### src/rtl/sent_pkg.sv
// Shared types and constants for the SENT transmit frame sequencer.
// The CRC table and step helper are used by sent_tx_crc4.
package sent_pkg;

    typedef enum logic [2:0] {
        ST_IDLE,
        ST_SYNC,
        ST_STATUS,
        ST_DATA,
        ST_CRC,
        ST_PAUSE
    } state_t;

    localparam logic [3:0] SENT_CRC_SEED    = 4'b0101;
    localparam int         MAX_DATA_NIBBLES = 6;

    // Entry i sits at bits [4*i+3:4*i]; entry 0 is the least significant nibble.
    localparam logic [63:0] SENT_CRC4_TABLE = 64'h582F_B6C1_493E_A7D0;

    function automatic logic [3:0] crc4_step(input logic [3:0] c, input logic [3:0] nibble);
        return SENT_CRC4_TABLE[{c, 2'b00} +: 4] ^ nibble;
    endfunction

endpackage

### src/rtl/sent_tx_frame_ctrl_if.sv
// Upstream frame handshake into the SENT frame sequencer.
// A frame transfers on every clock edge where frame_valid_i and frame_ready_o are both high;
// valid offered while ready is low is simply not taken, and the source may change or drop it.
interface sent_tx_frame_ctrl_if;
    logic        frame_valid_i;
    logic        frame_ready_o;
    logic [3:0]  status_i;
    logic [23:0] frame_data_i;

    modport master (output frame_valid_i, output status_i, output frame_data_i, input frame_ready_o);
    modport slave  (input frame_valid_i, input status_i, input frame_data_i, output frame_ready_o);
endinterface

### src/rtl/sent_tx_crc4.sv
// Combinational SENT CRC4 over the leading NUM_DATA_NIBBLES nibbles, with the final
// zero-nibble augmentation step applied.
module sent_tx_crc4
    import sent_pkg::*;
#(
    parameter int NUM_DATA_NIBBLES = 6
) (
    input  logic [23:0] data,
    output logic [3:0]  crc
);

    logic [3:0] c;

    always_comb begin
        c = SENT_CRC_SEED;
        for (int i = 0; i < MAX_DATA_NIBBLES; i++) begin
            if (i < NUM_DATA_NIBBLES) begin
                c = crc4_step(c, data[23 - 4*i -: 4]);
            end
        end
        c   = crc4_step(c, 4'h0);
        crc = c;
    end

endmodule

### src/rtl/sent_tx_frame_ctrl.sv
// SENT transmit frame sequencer: one-entry frame buffer feeding a symbol FSM that drives the
// pulse generator. Build macro SENT_PAUSE_EN adds a pause symbol after the CRC.
module sent_tx_frame_ctrl
    import sent_pkg::*;
#(
    parameter int NUM_DATA_NIBBLES = 6
) (
    input  logic                 ticks_i,
    input  logic                 reset_n_tx,
    sent_tx_frame_ctrl_if.slave  frame,
    input  logic                 pulse_done_i,
    output logic                 sync_o,
    output logic                 pulse_o,
    output logic [3:0]           data_nibble_o,
    output logic                 pause_o,
    output logic                 idle_o,
    output logic                 frame_done_o,
    output logic                 busy_o,
    output state_t               state_dbg
);

    localparam logic [2:0] LAST_IDX = 3'(NUM_DATA_NIBBLES - 1);

    state_t      state_q, state_nx;
    logic [2:0]  idx_q, idx_nx;
    logic        buf_full;
    logic [3:0]  buf_status, wk_status;
    logic [23:0] buf_data, wk_data;
    logic [3:0]  crc_buf, crc_q;
    logic        pop, last_done;
    logic [3:0]  nibble_nx;

    assign frame.frame_ready_o = ~buf_full;
    assign state_dbg           = state_q;

    sent_tx_crc4 #(.NUM_DATA_NIBBLES(NUM_DATA_NIBBLES)) u_crc (
        .data (buf_data),
        .crc  (crc_buf)
    );

    always_ff @(posedge ticks_i or negedge reset_n_tx) begin
        if (!reset_n_tx) state_q <= ST_IDLE;
        else             state_q <= state_nx;
    end

    always_comb begin
        state_nx  = state_q;
        idx_nx    = idx_q;
        pop       = 1'b0;
        last_done = 1'b0;
        case (state_q)
            ST_IDLE: begin
                if (buf_full) begin
                    pop      = 1'b1;
                    state_nx = ST_SYNC;
                end
            end
            ST_SYNC:   if (pulse_done_i) state_nx = ST_STATUS;
            ST_STATUS: begin
                if (pulse_done_i) begin
                    state_nx = ST_DATA;
                    idx_nx   = 3'd0;
                end
            end
            ST_DATA: begin
                if (pulse_done_i) begin
                    if (idx_q == LAST_IDX) state_nx = ST_CRC;
                    else                   idx_nx   = idx_q + 3'd1;
                end
            end
`ifdef SENT_PAUSE_EN
            ST_CRC:   if (pulse_done_i) state_nx = ST_PAUSE;
            ST_PAUSE: if (pulse_done_i) last_done = 1'b1;
`else
            ST_CRC:   if (pulse_done_i) last_done = 1'b1;
`endif
            default: state_nx = ST_IDLE;
        endcase
        // Back-to-back frames go straight to SYNC with no idle symbol in between.
        if (last_done) begin
            idx_nx = 3'd0;
            if (buf_full) begin
                pop      = 1'b1;
                state_nx = ST_SYNC;
            end else begin
                state_nx = ST_IDLE;
            end
        end
    end

    always_comb begin
        nibble_nx = 4'h0;
        case (state_nx)
            ST_STATUS: nibble_nx = wk_status;
            ST_DATA: begin
                case (idx_nx)
                    3'd0:    nibble_nx = wk_data[23:20];
                    3'd1:    nibble_nx = wk_data[19:16];
                    3'd2:    nibble_nx = wk_data[15:12];
                    3'd3:    nibble_nx = wk_data[11:8];
                    3'd4:    nibble_nx = wk_data[7:4];
                    3'd5:    nibble_nx = wk_data[3:0];
                    default: nibble_nx = 4'h0;
                endcase
            end
            ST_CRC:  nibble_nx = crc_q;
            default: nibble_nx = 4'h0;
        endcase
    end

    always_ff @(posedge ticks_i or negedge reset_n_tx) begin
        if (!reset_n_tx) begin
            idx_q         <= 3'd0;
            buf_full      <= 1'b0;
            buf_status    <= 4'h0;
            buf_data      <= 24'h0;
            wk_status     <= 4'h0;
            wk_data       <= 24'h0;
            crc_q         <= 4'h0;
            sync_o        <= 1'b0;
            pulse_o       <= 1'b0;
            data_nibble_o <= 4'h0;
            idle_o        <= 1'b1;
            frame_done_o  <= 1'b0;
            busy_o        <= 1'b0;
        end else begin
            idx_q <= idx_nx;
            if (pop) begin
                wk_status <= buf_status;
                wk_data   <= buf_data;
                crc_q     <= crc_buf;
                buf_full  <= 1'b0;
            end else if (frame.frame_valid_i && !buf_full) begin
                buf_status <= frame.status_i;
                buf_data   <= frame.frame_data_i;
                buf_full   <= 1'b1;
            end
            sync_o        <= (state_nx == ST_SYNC);
            pulse_o       <= (state_nx == ST_STATUS) || (state_nx == ST_DATA) || (state_nx == ST_CRC);
            data_nibble_o <= nibble_nx;
            idle_o        <= (state_nx == ST_IDLE);
            frame_done_o  <= last_done;
            busy_o        <= (state_nx != ST_IDLE);
        end
    end

`ifdef SENT_PAUSE_EN
    always_ff @(posedge ticks_i or negedge reset_n_tx) begin
        if (!reset_n_tx) pause_o <= 1'b0;
        else             pause_o <= (state_nx == ST_PAUSE);
    end
`else
    assign pause_o = 1'b0;
`endif

endmodule

### src/flat_wrapper.sv
// flat-port wrapper written by rule: the top's interface ports become plain ports
module sent_tx_frame_ctrl_flat import sent_pkg::*;
#(
    parameter int NUM_DATA_NIBBLES = 6
)
  (ticks_i, reset_n_tx, pulse_done_i, sync_o, pulse_o, data_nibble_o, pause_o, idle_o, frame_done_o, busy_o, state_dbg, frame_frame_valid_i, frame_status_i, frame_frame_data_i, frame_frame_ready_o);
  sent_tx_frame_ctrl_if frame_i ();
  input  logic ticks_i;
  input  logic reset_n_tx;
  input  logic pulse_done_i;
  output logic sync_o;
  output logic pulse_o;
  output logic [3:0] data_nibble_o;
  output logic pause_o;
  output logic idle_o;
  output logic frame_done_o;
  output logic busy_o;
  output state_t state_dbg;
  input wire logic [$bits(frame_i.frame_valid_i)-1:0] frame_frame_valid_i;
  input wire logic [$bits(frame_i.status_i)-1:0] frame_status_i;
  input wire logic [$bits(frame_i.frame_data_i)-1:0] frame_frame_data_i;
  output wire logic [$bits(frame_i.frame_ready_o)-1:0] frame_frame_ready_o;
  assign frame_i.frame_valid_i = frame_frame_valid_i;
  assign frame_i.status_i = frame_status_i;
  assign frame_i.frame_data_i = frame_frame_data_i;
  assign frame_frame_ready_o = frame_i.frame_ready_o;
  sent_tx_frame_ctrl #(.NUM_DATA_NIBBLES(NUM_DATA_NIBBLES)) u_core (.ticks_i(ticks_i), .reset_n_tx(reset_n_tx), .frame(frame_i), .pulse_done_i(pulse_done_i), .sync_o(sync_o), .pulse_o(pulse_o), .data_nibble_o(data_nibble_o), .pause_o(pause_o), .idle_o(idle_o), .frame_done_o(frame_done_o), .busy_o(busy_o), .state_dbg(state_dbg));
endmodule
### config.mk
export PLATFORM = asap7
export DESIGN_NAME = sent_tx_frame_ctrl_flat
export DESIGN_NICKNAME = d
export VERILOG_FILES = /design/src/rtl/sent_pkg.sv /design/src/rtl/sent_tx_frame_ctrl_if.sv /design/src/rtl/sent_tx_crc4.sv /design/src/rtl/sent_tx_frame_ctrl.sv /design/src/flat_wrapper.sv
export SDC_FILE = /design/constraint.sdc
export NUM_CORES = 1
export LEC_CHECK = 0
export ABC_AREA = 1
export BUFFER_PORTS_ARGS = -buffer_cell BUFx2_ASAP7_75t_R
export CORE_UTILIZATION = 60
export CORNER = TC
export DETAILED_ROUTE_END_ITERATION = 8
export PLACE_DENSITY = 0.79
export SETUP_SLACK_MARGIN = 20.0
export SLEW_MARGIN = 20
export SYNTH_ARGS = -nofsm -noshare
export SYNTH_HDL_FRONTEND = slang
export SYNTH_SLANG_ARGS = --single-unit
### constraint.sdc
# times in ps, capacitances in fF
create_clock -name ticks_i -period 600 [get_ports ticks_i]
set_input_delay 180 -clock ticks_i [delete_from_list [all_inputs] [get_ports ticks_i]]
set_output_delay 180 -clock ticks_i [all_outputs]
set_load 10 [all_outputs]
==> results of run 1 <==
[final cells by class]
type / count / area, sq um
tie: 77 / 3.37
sequential: 76 / 28.8
timing repair buffer: 48 / 3.67
clock buffer: 12 / 1.44
multi-input combinational: 335 / 35.5
fill: 585 / 34.1
tap: 78 / 2.27
clock inverter: 4 / 0.379
inverter: 55 / 2.42
[worst paths after layout]
check                                           startpoint                         endpoint  slack, ps
setup / recovery           u_core.buf_data[21]$_DFFE_PN0P_      u_core.crc_q[2]$_DFFE_PN0P_         86
hold / removal              u_core.wk_data[13]$_DFFE_PN0P_   u_core.wk_data[13]$_DFFE_PN0P_         59
setup reg to reg           u_core.buf_data[21]$_DFFE_PN0P_      u_core.crc_q[2]$_DFFE_PN0P_         86
hold reg to reg             u_core.wk_data[13]$_DFFE_PN0P_   u_core.wk_data[13]$_DFFE_PN0P_         59
max in group asynchronous                       reset_n_tx        u_core.idx_q[1]$_DFF_PN0_        351
min in group asynchronous                       reset_n_tx  u_core.buf_data[18]$_DFFE_PN0P_        138
[worst max-delay path: stages (launching register included)]
cell and delay, ps:
DFFASRHQNx1 84, XOR2x2 51, XOR2x1 33, XOR2x2 53, NOR2x2 20, NOR2x1 15, XNOR2x2 45, INVx2 16
OAI21x1 16, NAND2x2 20, XOR2x2 37, XOR2x1 30, XOR2x1 30, XOR2x2 30, OAI21x1 12
[kinds of logic (layout without fill, tap and decap cells)]
group	Yosys count	count (layout)	synth area share (%)
AND/OR/NAND/NOR	178	178	24.3
other	2	77	0.128
buffers and inverters	74	119	5.70
flip-flops	76	76	42.2
XOR/XNOR	42	42	10.1
AO/OA/AOI/OAI	115	115	17.6
[registers in the layout (all words and copies together), names as in the netlist]
name,count
u_core.crc_q,4
u_core.idx_q,3
u_core.wk_data,24
u_core.wk_status,4
u_core.pulse_o,1
u_core.frame_done_o,1
u_core.state_dbg,3
u_core.data_nibble_o,4
u_core.idle_o,1
u_core.sync_o,1
u_core.buf_data,24
u_core.buf_full,1
u_core.buf_status,4
u_core.busy_o,1
[metal layers]
metal	vias up	routed length, um	global-route usage (%)
M1	1677	-	-
M2	2320	433	20.4
M3	187	564	17.8
M4	35	75	2.21
M5	0	28	2.51
M6	0	0	0
M7	-	0	0
[Yosys cell counts (2+ instances only)]
library cell | count | share of area, %
NAND2x1 | 35 | 4.5
DFFASRHQNx1 | 76 | 42
NAND3x1 | 2 | 0.47
OA21x2 | 6 | 0.90
BUFx2 | 17 | 1.8
INVx1 | 54 | 3.5
AOI21x1 | 38 | 6.5
OR3x1 | 10 | 1.3
XNOR2x2 | 8 | 1.9
AND3x1 | 6 | 0.77
OAI21x1 | 16 | 2.7
XOR2x1 | 8 | 2.0
XOR2x2 | 25 | 5.9
NAND2x2 | 6 | 1.3
NOR2x2 | 4 | 0.85
NOR2x1 | 89 | 11
AO21x1 | 49 | 6.3
AND2x2 | 21 | 2.7
AO221x1 | 5 | 1.1
[per-stage QoR]
stage / instances / setup slack [ps]
finish: 685 / 85.7
global route: 685 / 71.1
CTS: 685 / 86.2
detailed placement: 669 / 88.8
global placement: 669 / 94.4
floorplan: 562 / 103
==> run_results.csv, run 1 <==
group,metric,value,unit
status,status,"finished clean",
clocking,cts_resized,0,
timing,setup_violations,0,
floorplan,io_pins,46,
min_path,hold_class,"flip-flop to flip-flop",
critical_path,path_max_fanout,5,
synth,syn_area,68.3,sq um
synth,ys_types,31,
clocking,cts_tree,"done",
clocking,cts-root-buf,"BUFx4",
timing,rsz0062_at_grt,"false",
drt,viasPerCell,6.16,
clocking,path_clk_slew,25,ps
placed_design,gp_congestion,0.532,
drt,firstDrtPassIters,3,
floorplan,core_region_area,112,sq um
critical_path,required,644,ps
floorplan,die_w,12.7,um
clocking,ctsHoldBuffers,0,
critical_path,setup.worst_path.end_class,"flip-flop",
global_route,grt-ovfl-total,0,
clocking,cts.sinks,76,
placed_design,hpwl,879,um
clocking,clk_latency,64,ps
min_path,whs_path_depth,1,
clocking,htreeDepth,3,
drt,routed_wl,1100,um
final_layout,syn_to_final_growth,14.0,%
placed_design,io_buffers,44,
final_layout,antenna_cells,0,
clocking,cts_max_path_buffers,2,
timing,tightest_slew,158,ps
timing,period_share,85.7,%
synth,syn_area_per_cell,0.140,sq um
final_layout,drive_above_1_share,22.6,%
synth,synthCells,487,
floorplan,rows,39,
global_route,grt_pass1_wl,1860,um
critical_path,r2r_cells,14,
drt,drcViolationCount,0,
synth,ys.flop_type,"DFFASRHQNx1",
clocking,cts_made_buffers,9,
floorplan,die_h,12.7,um
global_route,grt_max_degree,44,
run,cap_viol_max_count,0,
drt,detail_route.iter0.violations,47,
timing,clock-skew-final,4.35,ps
timing,holdWs,59.1,ps
clocking,cts_setup_buffers,0,
timing,fmax,1940,MHz
critical_path,path_class,"flip-flop to flip-flop",
final_layout,fin_area,77.9,sq um
final_layout,final_common_cell,"NOR2x1",
synth,ys_ff_latch,76,
critical_path,start_kind,"flip-flop",
global_route,grt_pass1_vias,4061,
placed_design,placed_area,76.1,sq um
floorplan,die_area,161,sq um
drt,ant_nets,0,
final_layout,utilization,69.5,%
floorplan,start_util,61.0,%
timing,slew-limit-headroom,50.6,%
drt,vias,4219,
final_layout,final_cell_mix,"89 x NOR2x1, 76 x DFFASRHQNx1, 76 x TIEHIx1",
timing,finalMaxSlewViolations,0,
timing,hold_violations,0,
synth,synthArstFlopShare,100,%
global_route,grt_usage,8.75,%
timing,fin_crit,514,ps
drt,avgRoutedWirePerCell,1.61,um
synth,synth_warnings,1,
synth,ys_seq_area_share,42.2,%
critical_path,crit_arrival,558,ps
timing,tns,0,ps
final_layout,nets,634,
Power of run 1 is left out: the tool's default activity adds up to more than one toggle a clock period on the data nets, which glitch-free logic cannot reach.
==> run 2, diff against run 1 <==
- MAX_ROUTING_LAYER: not set -> M5
==> run_results.csv, run 2 (synthesis gave the netlist of run 1 again) <==
group,metric,value,unit
critical_path,required,642,ps
critical_path,crit_arrival,556,ps
placed_design,hpwl,889,um
critical_path,path_max_fanout,5,
floorplan,rows,39,
drt,firstDrtPassIters,4,
floorplan,die_h,12.7,um
final_layout,drive_above_1_share,22.4,%
timing,finalMaxSlewViolations,0,
global_route,grt_pass1_vias,4033,
clocking,cts_resized,0,
drt,detail_route.iter0.violations,44,
drt,avgRoutedWirePerCell,1.63,um
timing,fmax,1940,MHz
critical_path,cpPeakStageDelay,84,ps
timing,fin_crit,514,ps
run,cap_viol_max_count,0,
critical_path,ff2ff_setup_slack,86,ps
critical_path,setup.worst_path.end_class,"flip-flop",
timing,period_share,85.7,%
clocking,cts_made_buffers,9,
placed_design,gp_congestion,0.568,
floorplan,start_util,61.0,%
clocking,cts_setup_buffers,0,
timing,setup_violations,0,
clocking,path_clk_slew,24,ps
clocking,htreeDepth,3,
drt,routed_wl,1120,um
final_layout,final_cell_mix,"89 x NOR2x1, 76 x DFFASRHQNx1, 76 x TIEHIx1",
final_layout,instances_no_fill,684,
final_layout,syn_to_final_growth,13.9,%
timing,clock-skew-final,4.81,ps
global_route,grt_max_degree,45,
drt,drcViolationCount,0,
critical_path,startpoint,"u_core.buf_data[21]$_DFFE_PN0P_",
final_layout,final_common_cell,"NOR2x1",
status,status,"finished clean",
floorplan,die_w,12.7,um
critical_path,cpLargestDelayFamily,"XOR/XNOR gates",
placed_design,dp_cells,669,
timing,hold_violations,0,
critical_path,start_kind,"flip-flop",
global_route,grt_pass1_wl,1870,um
final_layout,nets,634,
clocking,cts_tree,"done",
final_layout,antenna_cells,0,
clocking,cts.sinks,76,
placed_design,io_buffers,44,
critical_path,reg2reg_from,"u_core.buf_data[21]$_DFFE_PN0P_",
critical_path,path_cells,"XOR2x2 -> XOR2x1 -> XOR2x2 -> NOR2x2 -> NOR2x1 -> XNOR2x2 -> INVx2 -> OAI21x1 -> NAND2x2 -> XOR2x2 -> XOR2x1 -> XOR2x1 -> XOR2x2 -> OAI21x1",
timing,slew-limit-headroom,38.5,%
final_layout,biggestRegsByFlops,"u_core.buf_data (24), u_core.wk_data (24)",
drt,wl_m3,575,um
global_route,grt-ovfl-total,0,
clocking,cts_max_path_buffers,2,
clocking,cts-root-buf,"BUFx4",
min_path,hold_path_startpoint,"u_core.wk_data[13]$_DFFE_PN0P_",
drt,viasPerCell,6.14,
drt,vias,4203,
critical_path,slowest_stage,"DFFASRHQNx1",
drt,wl_m4,82,um
critical_path,crit_buf_inv,1,
critical_path,crit_top_cell,"XOR2x2",
drt,m2_length,429,um
critical_path,path_class,"flip-flop to flip-flop",
floorplan,die_area,161,sq um
floorplan,core_region_area,112,sq um
min_path,hold_class,"flip-flop to flip-flop",
floorplan,io_pins,46,
timing,rsz0062_at_grt,"false",
clocking,ctsHoldBuffers,0,
timing,tightest_slew,197,ps
drt,ant_nets,0,
timing,tns,0,ps
global_route,grt_usage,11.5,%
clocking,clk_latency,64,ps
drt,top_layer_used,"M5",
final_layout,n_fill_cell,604,
==> run 2: cell types whose count changed in the layout (fill, tap and decap cells not counted) <==
cell / change
BUFx8: -3
BUFx10: +2
==> run 2: worst paths after layout <==
kind | end | cells past startpoint
max | u_core.crc_q[2]$_DFFE_PN0P_ | 14
min | u_core.wk_data[13]$_DFFE_PN0P_ | 1
max reg2reg | u_core.crc_q[2]$_DFFE_PN0P_ | 14
min reg2reg | u_core.wk_data[13]$_DFFE_PN0P_ | 1
max in group asynchronous | u_core.buf_data[3]$_DFFE_PN0P_ | 2
min in group asynchronous | u_core.buf_data[18]$_DFFE_PN0P_ | 1
==> run 2: cell type report <==
cell class | instances | area, sq um | area share [%]
clock buffer | 11 | 1.33 | 1.71
clock inverter | 4 | 0.379 | 0.487
inverter | 55 | 2.42 | 3.11
multi-input combinational | 335 | 35.5 | 45.7
sequential | 76 | 28.8 | 37.0
tap | 78 | 2.27 | 2.92
tie | 77 | 3.37 | 4.33
timing repair buffer | 48 | 3.67 | 4.72
==> run 2: routing by layer <==
metal  vias up  global-route usage, %
M2        2297                   20.5
M1        1678                      -
M4          37                   2.16
M6           0                      -
M7           -                      -
M3         191                   18.2
M5           0                   2.38
==> run 2: metrics by stage <==
step                hold WS (ps)  cell area, sq um  utilization [%]  setup WS, ps
floorplan                   58.2              71.6                -           103
detailed placement          60.7              76.1             67.9          87.7
global placement            60.1              76.1             67.9          94.2
CTS                         59.7              77.8             69.4          85.0
global route                61.6              77.8             69.4          71.0
finish                      60.3              77.8             69.4          85.8
Power of run 2 is left out for the same reason.
==> run 3, diff against run 2 <==
- CORE_ASPECT_RATIO: not set -> 0.6
==> run_results.csv, run 3 (synthesis gave the netlist of run 1 again) <==
group,metric,value,unit
floorplan,die_area,162,sq um
min_path,whs_path_depth,1,
drt,detail_route.iter0.violations,95,
status,status,"finished clean",
critical_path,slowest_stage,"DFFASRHQNx1",
timing,hold_violations,0,
critical_path,crit_top_cell,"XOR2x2",
final_layout,antenna_cells,0,
clocking,cts_max_path_buffers,2,
final_layout,final_cell_mix,"89 x NOR2x1, 76 x DFFASRHQNx1, 76 x TIEHIx1",
global_route,grt_pass1_vias,3990,
drt,vias,4395,
timing,rsz0062_at_grt,"false",
critical_path,worstReg2RegEnd,"u_core.crc_q[0]$_DFFE_PN0P_",
final_layout,final_common_cell,"NOR2x1",
clocking,clk_latency,66,ps
clocking,cts.sinks,76,
min_path,hold_class,"flip-flop to flip-flop",
critical_path,startpoint,"u_core.buf_data[21]$_DFFE_PN0P_",
floorplan,io_pins,46,
floorplan,rows,30,
timing,tightest_slew,150,ps
critical_path,path_max_fanout,5,
final_layout,n_fill_cell,595,
global_route,grt_max_degree,77,
final_layout,biggestRegsByFlops,"u_core.buf_data (24), u_core.wk_data (24)",
global_route,grt_pass1_wl,1980,um
floorplan,core_region_area,111,sq um
floorplan,die_w,15.8,um
drt,wl_m3,525,um
clocking,cts-root-buf,"BUFx4",
critical_path,path_class,"flip-flop to flip-flop",
final_layout,drive_above_1_share,22.8,%
critical_path,endpoint,"u_core.crc_q[0]$_DFFE_PN0P_",
clocking,ctsHoldBuffers,0,
drt,viasPerCell,6.57,
timing,fmax,1910,MHz
critical_path,crit_arrival,568,ps
clocking,htreeDepth,3,
clocking,cts_tree,"done",
timing,slew-limit-headroom,53.3,%
critical_path,required,644,ps
placed_design,gp_congestion,0.630,
timing,finalMaxSlewViolations,0,
timing,clock-skew-final,6.31,ps
drt,firstDrtPassIters,4,
drt,wl_m4,154,um
clocking,path_clk_slew,28,ps
critical_path,cpPeakStageDelay,87,ps
run,cap_viol_max_count,0,
critical_path,ff2ff_setup_slack,76,ps
final_layout,nets,636,
critical_path,path_cells,"XOR2x2 -> XOR2x1 -> XOR2x2 -> NOR2x2 -> NOR2x1 -> XNOR2x2 -> INVx2 -> OAI21x1 -> NAND2x2 -> XOR2x2 -> XOR2x1 -> XOR2x1 -> XOR2x2 -> AOI21x1",
critical_path,r2r_cells,14,
critical_path,reg2reg_from,"u_core.buf_data[21]$_DFFE_PN0P_",
drt,avgRoutedWirePerCell,1.80,um
floorplan,start_util,61.5,%
critical_path,setup.worst_path.end_class,"flip-flop",
drt,routed_wl,1200,um
drt,drcViolationCount,0,
drt,ant_nets,0,
floorplan,die_h,10.3,um
clocking,cts_made_buffers,9,
global_route,grt_usage,12.3,%
final_layout,syn_to_final_growth,14.5,%
drt,m2_length,500,um
timing,fin_crit,524,ps
global_route,grt-ovfl-total,0,
timing,setup_violations,0,
timing,period_share,87.3,%
clocking,cts_resized,0,
placed_design,io_buffers,44,
timing,tns,0,ps
clocking,cts_setup_buffers,0,
critical_path,start_kind,"flip-flop",
placed_design,hpwl,945,um
-- run 3: cell count changes in the layout (fill, tap and decap cells not counted) --
cell | previous run | this run
BUFx10 | 2 | 0
BUFx16f | 0 | 2
BUFx3 | 2 | 3
BUFx6f | 2 | 1
CKINVDCx6p67 | 0 | 1
CKINVDCx8 | 0 | 1
INVx8 | 0 | 1
-- run 3: critical path: cells and delay by family, from the launching register on --
kind	cells	cell delay, ps
DFF	1	87
AOI/OAI and AO/OA	2	29
xor gates and xnor gates	8	310
buffers and inverters	1	17
and+or+nand+nor	3	56
-- run 3: per-layer routing --
| metal | vias up | GRT usage, % | part of all wire (%) |
|---|---|---|---|
| M4 | 28 | 2.74 | 13 |
| M6 | 0 | - | 0 |
| M2 | 2398 | 26.4 | 42 |
| M7 | - | - | 0 |
| M1 | 1682 | - | - |
| M3 | 287 | 15.7 | 44 |
| M5 | 0 | 2.09 | 1.8 |
-- run 3: area by class of cell --
| type | count | area, sq um | share of cell area (%) |
|---|---|---|---|
| multi-input combinational | 335 | 35.5 | 45.4 |
| sequential | 76 | 28.8 | 36.8 |
| timing repair buffer | 50 | 4.26 | 5.44 |
| tie | 77 | 3.37 | 4.30 |
| inverter | 55 | 2.42 | 3.09 |
| tap | 60 | 1.75 | 2.24 |
| clock inverter | 7 | 1.20 | 1.53 |
| clock buffer | 9 | 0.919 | 1.17 |
-- run 3: how the worst min path moves through the flow --
stage / startpoint / endpoint / slack (ps)
2_1_floorplan: u_core.wk_data[20]$_DFFE_PN0P_ / u_core.wk_data[20]$_DFFE_PN0P_ / 58
6_report: u_core.wk_data[11]$_DFFE_PN0P_ / u_core.wk_data[11]$_DFFE_PN0P_ / 60
5_1_grt: u_core.wk_data[11]$_DFFE_PN0P_ / u_core.wk_data[11]$_DFFE_PN0P_ / 61
4_1_cts: u_core.wk_data[11]$_DFFE_PN0P_ / u_core.wk_data[11]$_DFFE_PN0P_ / 60
3_3_place_gp: u_core.wk_data[12]$_DFFE_PN0P_ / u_core.wk_data[12]$_DFFE_PN0P_ / 60
3_5_place_dp: u_core.wk_data[11]$_DFFE_PN0P_ / u_core.wk_data[11]$_DFFE_PN0P_ / 61
-- run 3: stage by stage --
stage / instances / setup slack, ps / instance area (sq um) / hold slack, ps / util [%]
6_report: 669 / 76.4 / 78.2 / 59.7 / 70.4
5_1_grt: 669 / 59.7 / 78.2 / 60.6 / 70.4
4_1_cts: 667 / 79.5 / 77.6 / 59.5 / 69.8
3_5_place_dp: 651 / 81.4 / 75.5 / 61.1 / 67.9
3_3_place_gp: 651 / 93.7 / 75.5 / 59.8 / 67.9
2_1_floorplan: 562 / 103 / 71.6 / 58.2 / -
Power of run 3 is left out for the same reason.
